===== src/rtl/return_addr_stack_pkg.sv =====
// Shared definitions for the IF-stage return-address stack.
//   XLEN          default stored address width
//   RAS_SIZE      default stack depth
//   RAS_PTR_WIDTH pointer width for the default depth
//   ras_op_e      decoded push/pop operation
//   ras_decode    maps {push, pop} onto ras_op_e
package return_addr_stack_pkg;

  localparam int unsigned XLEN          = 32;
  localparam int unsigned RAS_SIZE      = 8;
  localparam int unsigned RAS_PTR_WIDTH = $clog2(RAS_SIZE);

  typedef enum logic [1:0] {
    RAS_NONE    = 2'd0,
    RAS_PUSH    = 2'd1,
    RAS_POP     = 2'd2,
    RAS_REPLACE = 2'd3
  } ras_op_e;

  function automatic ras_op_e ras_decode(input logic push, input logic pop);
    ras_op_e op;
    unique case ({push, pop})
      2'b10:   op = RAS_PUSH;
      2'b01:   op = RAS_POP;
      2'b11:   op = RAS_REPLACE;
      default: op = RAS_NONE;
    endcase
    return op;
  endfunction

endpackage


===== src/rtl/return_addr_stack.sv =====
// Circular return-address stack for the IF-stage branch predictor.
// Calls push the return address, returns pop it; the top entry is the predicted target.
// Optional feature macro: RAS_CKPT_EN (checkpoint save/restore for mispredict repair).
// Ports:
//   clk, rst_n      clock (rising edge), asynchronous active-low reset
//   push_i, pop_i   call / return detected (both = replace top)
//   push_addr_i     return address to push
//   top_addr_o      entry at top of stack, '0 when empty
//   top_valid_o     stack non-empty
//   count_o         live entries, saturates at DEPTH
//   overflow_o      pulse: push on full overwrote the oldest entry
//   underflow_o     pulse: pop on empty was ignored
//   ckpt_save_i     [RAS_CKPT_EN] snapshot {tos, count, top} before this cycle's op
//   ckpt_restore_i  [RAS_CKPT_EN] restore snapshot; overrides push/pop/save
module return_addr_stack
  import return_addr_stack_pkg::*;
#(
  parameter int unsigned  DEPTH = RAS_SIZE,
  parameter int unsigned  AW    = XLEN,
  localparam int unsigned PTR_W = $clog2(DEPTH),
  localparam int unsigned CNT_W = $clog2(DEPTH + 1)
) (
  input  logic             clk,
  input  logic             rst_n,
  input  logic             push_i,
  input  logic             pop_i,
  input  logic [AW-1:0]    push_addr_i,
`ifdef RAS_CKPT_EN
  input  logic             ckpt_save_i,
  input  logic             ckpt_restore_i,
`endif
  output logic [AW-1:0]    top_addr_o,
  output logic             top_valid_o,
  output logic [CNT_W-1:0] count_o,
  output logic             overflow_o,
  output logic             underflow_o
);

  // Explicit wrap so non power-of-two depths never index past DEPTH-1.
  function automatic logic [PTR_W-1:0] ptr_inc(input logic [PTR_W-1:0] p);
    return (p == PTR_W'(DEPTH - 1)) ? '0 : p + PTR_W'(1);
  endfunction

  function automatic logic [PTR_W-1:0] ptr_dec(input logic [PTR_W-1:0] p);
    return (p == '0) ? PTR_W'(DEPTH - 1) : p - PTR_W'(1);
  endfunction

  logic [AW-1:0]    mem_q [DEPTH];
  logic [PTR_W-1:0] tos_q, tos_d;
  logic [CNT_W-1:0] count_q, count_d;
  logic             overflow_q, overflow_d;
  logic             underflow_q, underflow_d;

  logic             wr_en;
  logic [PTR_W-1:0] wr_ptr;
  logic [AW-1:0]    wr_data;

  logic             is_empty, is_full;
  ras_op_e          op;

  assign op       = ras_decode(push_i, pop_i);
  assign is_empty = (count_q == '0);
  assign is_full  = (count_q == CNT_W'(DEPTH));

`ifdef RAS_CKPT_EN
  typedef struct packed {
    logic [PTR_W-1:0] tos;
    logic [CNT_W-1:0] count;
    logic [AW-1:0]    top;
  } ckpt_t;

  ckpt_t ckpt_q;
`endif

  always_comb begin
    tos_d       = tos_q;
    count_d     = count_q;
    overflow_d  = 1'b0;
    underflow_d = 1'b0;
    wr_en       = 1'b0;
    wr_ptr      = tos_q;
    wr_data     = push_addr_i;
`ifdef RAS_CKPT_EN
    if (ckpt_restore_i) begin
      // Rewriting the saved top undoes a wrong-path pop followed by a push.
      tos_d   = ckpt_q.tos;
      count_d = ckpt_q.count;
      wr_en   = 1'b1;
      wr_ptr  = ckpt_q.tos;
      wr_data = ckpt_q.top;
    end else
`endif
    begin
      unique case (op)
        RAS_PUSH, RAS_REPLACE: begin
          if (op == RAS_PUSH || is_empty) begin
            tos_d      = ptr_inc(tos_q);
            wr_en      = 1'b1;
            wr_ptr     = ptr_inc(tos_q);
            count_d    = is_full ? count_q : count_q + CNT_W'(1);
            overflow_d = is_full;
          end else begin
            // Replace: overwrite top in place, depth unchanged.
            wr_en  = 1'b1;
            wr_ptr = tos_q;
          end
        end
        RAS_POP: begin
          if (is_empty) begin
            underflow_d = 1'b1;
          end else begin
            tos_d   = ptr_dec(tos_q);
            count_d = count_q - CNT_W'(1);
          end
        end
        default: ;
      endcase
    end
  end

  always_ff @(posedge clk or negedge rst_n) begin
    if (!rst_n) begin
      tos_q       <= '0;
      count_q     <= '0;
      overflow_q  <= 1'b0;
      underflow_q <= 1'b0;
    end else begin
      tos_q       <= tos_d;
      count_q     <= count_d;
      overflow_q  <= overflow_d;
      underflow_q <= underflow_d;
    end
  end

  // Storage is not reset; reads are masked by count.
  always_ff @(posedge clk) begin
    if (wr_en) begin
      mem_q[wr_ptr] <= wr_data;
    end
  end

`ifdef RAS_CKPT_EN
  always_ff @(posedge clk or negedge rst_n) begin
    if (!rst_n) begin
      ckpt_q <= '0;
    end else if (ckpt_save_i && !ckpt_restore_i) begin
      ckpt_q <= '{tos: tos_q, count: count_q, top: mem_q[tos_q]};
    end
  end
`endif

  assign top_valid_o = !is_empty;
  assign top_addr_o  = is_empty ? '0 : mem_q[tos_q];
  assign count_o     = count_q;
  assign overflow_o  = overflow_q;
  assign underflow_o = underflow_q;

endmodule


===== config.mk =====
export PLATFORM = ihp-sg13g2
export DESIGN_NAME = return_addr_stack
export DESIGN_NICKNAME = d
export VERILOG_FILES = /design/src/rtl/return_addr_stack_pkg.sv /design/src/rtl/return_addr_stack.sv
export SDC_FILE = /design/constraint.sdc
export NUM_CORES = 1
export LEC_CHECK = 0
export BUFFER_PORTS_ARGS = -buffer_cell sg13g2_buf_2
export CAP_MARGIN = 20
export CORE_ASPECT_RATIO = 1.75
export CORE_MARGIN = 24
export CORE_UTILIZATION = 54
export CTS_CLUSTER_SIZE = 6
export DETAILED_ROUTE_END_ITERATION = 7
export GPL_TIMING_DRIVEN = 0
export PLACE_DENSITY = 0.82
export RECOVER_POWER = 100
export SYNTH_ARGS = -nofsm -noshare
export SYNTH_HDL_FRONTEND = slang
export SYNTH_SLANG_ARGS = --single-unit

===== constraint.sdc =====
create_clock -name clk -period 1.3 [get_ports clk]
set_input_delay 0.065 -clock clk [delete_from_list [all_inputs] [get_ports clk]]
set_output_delay 0.065 -clock clk [all_outputs]
set_load 0.01 [all_outputs]

# --- Yosys cells after proc, flatten, opt, wreduce, memory -nomap -nowiden ---
# Memory sizes are Yosys's and may differ from the RTL's.
# Cells that the tools add are included.
word_totals:
  ff_bits: 9
  output_inout_bits: 39
  wordCells: 47
  ramBits: 256
  mem_count: 1
  input_bits: 36
mem_list:
  columns: ["memory", "depth", "word_bits", "rd", "rd_ports_with_merged_regs", "wr", "line", "rtl"]
  rows:
  - ["mem_q", 8, 32, 1, 0, 1, "return_addr_stack.sv:48", "logic [AW-1:0] mem_q [DEPTH];"]
classes:
  n_reduce_logical: 8
  eq_ne: 11
  muxes: 19
  add_sub_neg: 4
ops:
  columns: ["operator", "n"]
  rows:
  - ["$mux 32", 1]
  - ["$mux 3", 5]
  - ["$mux 4", 3]
  - ["$eq 2x2->1 const B", 4]
  - ["$pmux 4 s2", 1]
  - ["$mux 1", 7]
  - ["$ne 2x2->1 const B", 3]
  - ["$pmux 2 s3", 1]
  - ["$pmux 3 s2", 1]
  - ["$add 4x1->4 const B", 1]
  - ["$eq 2x1->1 const B", 2]
  - ["$eq 4x4->1 const B", 1]
  - ["$logic_not 4->1", 1]
  - ["$reduce_and 4->1", 1]
  - ["$sub 4x1->4 const B", 1]
  - ["$add 3x1->3 const B", 1]
  - ["$eq 3x3->1 const B", 1]
  - ["$logic_not 3->1", 1]
  - ["$sub 3x1->3 const B", 1]
  - ["$reduce_and 2->1", 1]
  - ["$reduce_bool 2->1", 1]
  - ["$reduce_or 2->1", 1]
  - ["$logic_not 1->1", 1]
  - ["$logic_or 1x1->1", 1]

# --- Depth between registers and ports, before layout ---
logic_depth:
  ltp_word: 7
  mapped_depth: 10
  depth_no_buf: 5

# --- Least setup slack after synthesis ---
# OpenSTA, ideal clock, no wires.
synth_timing:
  path_type: "register -> register"
  startpoint: "register count_q[1], in the netlist count_o[1]"
  endpoint: "memory mem_q[1][0] (netlist name)"
  arrival_ns: 1.216
  required_time_ns: 1.178
  synth_period_minus_slack_ns: 1.338
  stages_incl_launch_ff: 11
  setup_ns: 0.122
  n_path_buf: 5
  path_slack_ns: -0.038
  cell_sequence: "dfrbpq_1 buf_8 nor4_2 buf_8 inv_8 nand3b_1 buf_2 and4_1 buf_8 buf_8 mux2_1"
synth_between:
  elab_chain_cells: 4
synth_lines:
  columns: ["element", "line", "rtl"]
  rows:
  - ["start: declaration", "return_addr_stack.sv:50", "logic [CNT_W-1:0] count_q, count_d;"]
  - ["start signal: assignment", "return_addr_stack.sv:129", "count_q <= count_d;"]
  - ["$logic_not 4->1", "return_addr_stack.sv:62", "assign is_empty = (count_q == '0);"]
  - ["$logic_or 1x1->1", "return_addr_stack.sv:96", "if (op == RAS_PUSH || is_empty) begin"]
  - ["$mux 3", null, null]
  - ["$mux 3", "return_addr_stack.sv:94", "unique case (op)"]
  - ["end: declaration", "return_addr_stack.sv:48", null]
# Every way passes these cells.

# --- Worst setup path in the final report ---
layout_timing:
  startpoint: "register count_q[1], in the netlist count_o[1]"
  endpoint: "memory mem_q[7][18] (netlist name)"
# Same word-level chain as after synthesis.

==> impl_metrics.py <==
metrics = {
    "status": {
        "status": "finished with violations",
        "failed_checks": "setup timing",
    },
    "layout": {
        "final.fill_count": 1363,
        "final_core_utilization_pct": 76.24,
        "finish.net_count": 1381,
        "area_growth_syn_to_layout_pct": 38.66,
        "seq_area_mm2": 0.01299,
        "n_antenna_cell": 0,
        "multi_input_area_mm2": 0.008811,
        "layout.cells.non_filler": 1352,
        "final_layout_size_suffix_gt1_share_pct": 21.23,
    },
    "hold_path": {
        "min_from": "push_addr_i[3]",
        "worst_hold_path.num_cells": 2,
        "worst_hold_path.endpoint": "mem_q[2][3]",
        "holdCritPathClass": "in -> reg",
    },
    "grt": {
        "gr-total-overflow": 0,
        "globalRouteTotalUtil_pct": 10.60,
        "grt_start_max_net_pins": 9,
        "number_of_global_route_vias_before_repair": 9136,
        "antenna_found_initial": 0,
        "first_pass_grt_wire_length_um": 76900,
    },
    "clock_tree": {
        "skew_pair_late_insertion_delay_ns": 0.32,
        "cts.path.max_buffers": 3,
        "tritoncts_clock_tree": "built",
        "cts_buffers": 54,
        "cts_max_level": 3,
        "clock_transition_at_the_registers_of_the_reported_paths_ns": 0.02,
        "ctsRootBufferMaster": "buf_8",
        "clock_sink_count": 265,
    },
    "sta": {
        "pin_slew_with_the_least_headroom_to_its_limit_ns": 0.2915,
        "fmax_mhz": 599.9,
        "fanout_violations": 0,
        "post_route_skew_ns": 0.01808,
        "final_period_minus_worst_setup_slack_ns": 1.667,
        "final.setup.tns_ns": -72.46,
        "layout_worst_path_cycle_share_pct": 128.2,
        "relative_max_transition_margin_pct": 88.38,
        "final_hold_violation_count": 0,
        "finalSetupViolCount": 290,
        "setup_ws_ns": -0.3671,
        "final_slew_viol_count": 0,
        "unrepaired_setup_endpoints_after_global_routing": "yes",
    },
    "critical_path": {
        "start_kind": "flop",
        "critical_path.max_stage_delay_ns": 0.22,
        "worstPathBufferInverterCount": 7,
        "timing.critical_path.arrival_ns": 1.85,
        "end_kind": "flop",
        "length_in_cells_of_the_worst_reg_to_reg_path": 11,
        "critPathTopFamily": "buffers and inverters",
        "path_max_fanout": 8,
        "timing.rr.end": "mem_q[7][18]",
        "rr_startpoint": "count_o[1]",
        "setup.worst_path.class": "reg -> reg",
        "timing.critical_path.required_ns": 1.48,
        "timing.reg2reg.setup_slack_ns": -0.37,
        "worst_path_max_delay_cell": "nor4_2",
        "cp_cell_sequence": "buf_16, nor4_2, buf_8, inv_8, nand3b_1, buf_1, nand4_1, buf_4, buf_16, buf_16, mux2_1",
        "worst_path_most_repeated_cell": "buf_16",
    },
    "synth": {
        "synthesis.area_per_instance_um2": 26.68,
        "yosys_warning_count": 1,
        "leading_cell_types_by_total_area_after_synthesis": "dfrbpq_1 56%, mux2_1 20%, mux4_1 11%, buf_16 1.8%, buf_1 1.7%",
        "cell_with_the_most_instances_after_synthesis": "dfrbpq_1",
        "syn_area_mm2": 0.02302,
        "list_of_most_frequent_post_synthesis_cells": "265 x dfrbpq_1, 260 x mux2_1, 64 x mux4_1, 55 x buf_1, 43 x nand2_1",
        "synth_sequential_area_ratio_pct": 56.39,
        "library_cells_used_by_synthesis": 32,
        "ys_dominant_reg_cell": "dfrbpq_1",
        "cells_after_synth": 863,
        "post-synth-top-area-cell": "dfrbpq_1",
        "ys_seq_elements": 265,
        "synth_top_area_share_pct": 56.39,
    },
    "power_and_ir_drop": {
        "power_per_cell_area_mw_per_mm2": 1350,
        "intPower_w": 0.03237,
        "sw_frac_of_total_pct": 24.90,
        "static-leakage-power_nw": 998.9,
        "p_total_w": 0.04310,
        "clock_power_share_pct": 20.2,
        "switchingPower_w": 0.01074,
        "pwr-share-comb_pct": 37.0,
        "share_seq_of_total_power_pct": 42.8,
        "irDropWorstVdd_mv": 13.65,
    },
    "floorplanning": {
        "die_width_um": 204.1,
        "fp-row-count": 71,
        "fp.dieArea_mm2": 0.06554,
        "num_io_pins": 75,
        "die_height_um": 321.1,
        "taps": 0,
        "placeableCoreArea_mm2": 0.04187,
        "initial_utilization_pct": 54.99,
    },
    "drt": {
        "detailroute.via_count": 8921,
        "vias_per_cell": 6.598,
        "ant_nets": 0,
        "wl_per_cell_um": 41.71,
        "post_detailed_route_drc_marker_count": 0,
        "detail_route.first_pass.iterations": 4,
        "finalWirelength_um": 56400,
        "drt_iter0_drc": 666,
    },
    "placed_design": {
        "place.port_buffers": 41,
        "dp_worst_setup_slack_ns": -0.8979,
        "inst_count_dp": 1216,
        "dpl.hpwl_um": 30910,
        "routabilityCongestion": 0.4917,
    },
    "run": {
        "max_cap_viol_count": 0,
    },
}
[final cells by class]
class | instances | area share [%]
Sequential cell | 265 | 40.70
Multi-Input combinational cell | 490 | 27.60
Timing Repair Buffer | 179 | 11.98
Clock buffer | 61 | 7.577
Buffer | 95 | 6.162
Tie cell | 256 | 5.821
Inverter | 4 | 0.1080
Clock inverter | 2 | 0.05116
[cell usage in the layout, fill, tap and decap left out, types with 8 or more instances in the layout]
master	Yosys	layout
mux2_1	260	259
dfrbpq_1	265	259
tiehi	1	256
buf_16	9	118
buf_1	55	92
buf_8	9	68
mux4_1	64	64
buf_2	20	45
nand2b_1	35	35
nand2_1	43	29
a21oi_2	0	19
a21oi_1	37	18
nand2_2	1	15
buf_4	10	11
o21ai_1	8	8
[routing by layer]
metal / vias to the layer above / wire length (µm) / global-route usage [%]
Metal1: 4110 / - / -
Metal2: 4421 / 32250 / 29.99
Metal3: 386 / 19820 / 13.55
Metal4: 4 / 4270 / 0.8186
Metal5: - / 52 / 0
[power by group through the flow]
stage | Sequential [W] | Combinational, W | Clock (W)
finish | 0.0185 | 0.0159 | 0.00872
global placement | 0.0179 | 0.0110 | 0
floorplan | 0.0176 | 0.00857 | 0
global route | 0.0187 | 0.0167 | 0.00901
detailed placement | 0.0181 | 0.0116 | 0
CTS | 0.0181 | 0.0146 | 0.00855
[what timing repair did]
action,in CTS,in global routing
resized for setup,320,54
pin swaps,19,12
endpoints found under the hold margin,1,0
setup buffers,63,32
hold buffers,1,0
cloned,0,0
endpoints found under the setup margin,292,291
[logic make-up after synthesis]
| kind of cell | after synthesis | share of synthesized area, % |
|---|---|---|
| muxes | 324 | 31.08 |
| DFF | 265 | 56.39 |
| and+or+nand+nor | 112 | 4.193 |
| buffers and inverters | 107 | 5.998 |
| AOI/OAI and AO/OA | 50 | 2.049 |
| xor gates and xnor gates | 4 | 0.2522 |
| other | 1 | 0.03153 |
[how the worst max path moves through the flow]
| stage | startpoint | cells after the start | end | slack (ns) |
|---|---|---|---|---|
| global placement | tos_q[0] | 7 | top_addr_o[14] | -0.29 |
| global route | count_o[1] | 11 | mem_q[7][18] | -0.42 |
| finish | count_o[1] | 11 | mem_q[7][18] | -0.37 |
| CTS | tos_q[2] | 9 | top_addr_o[23] | -0.19 |
| floorplan | count_o[0] | 10 | mem_q[1][0] | -0.02 |
| detailed placement | count_o[0] | 13 | mem_q[1][17] | -0.90 |
[state kept, by name (all words and copies together), names as in the netlist]
name and count:
overflow_o 1, tos_q 3, count_o 4, underflow_o 1, mem_q 256
[through the flow]
stage	hold slack (ns)	area [µm²]
final	0.03765	31920
after global routing	0.006352	31920
after detailed placement	0.2304	25740
after global placement	0.2995	25320
after floorplan	0.1620	24950
after CTS	0.01734	31310
No activity file was read; power rests on OpenSTA's default activity.
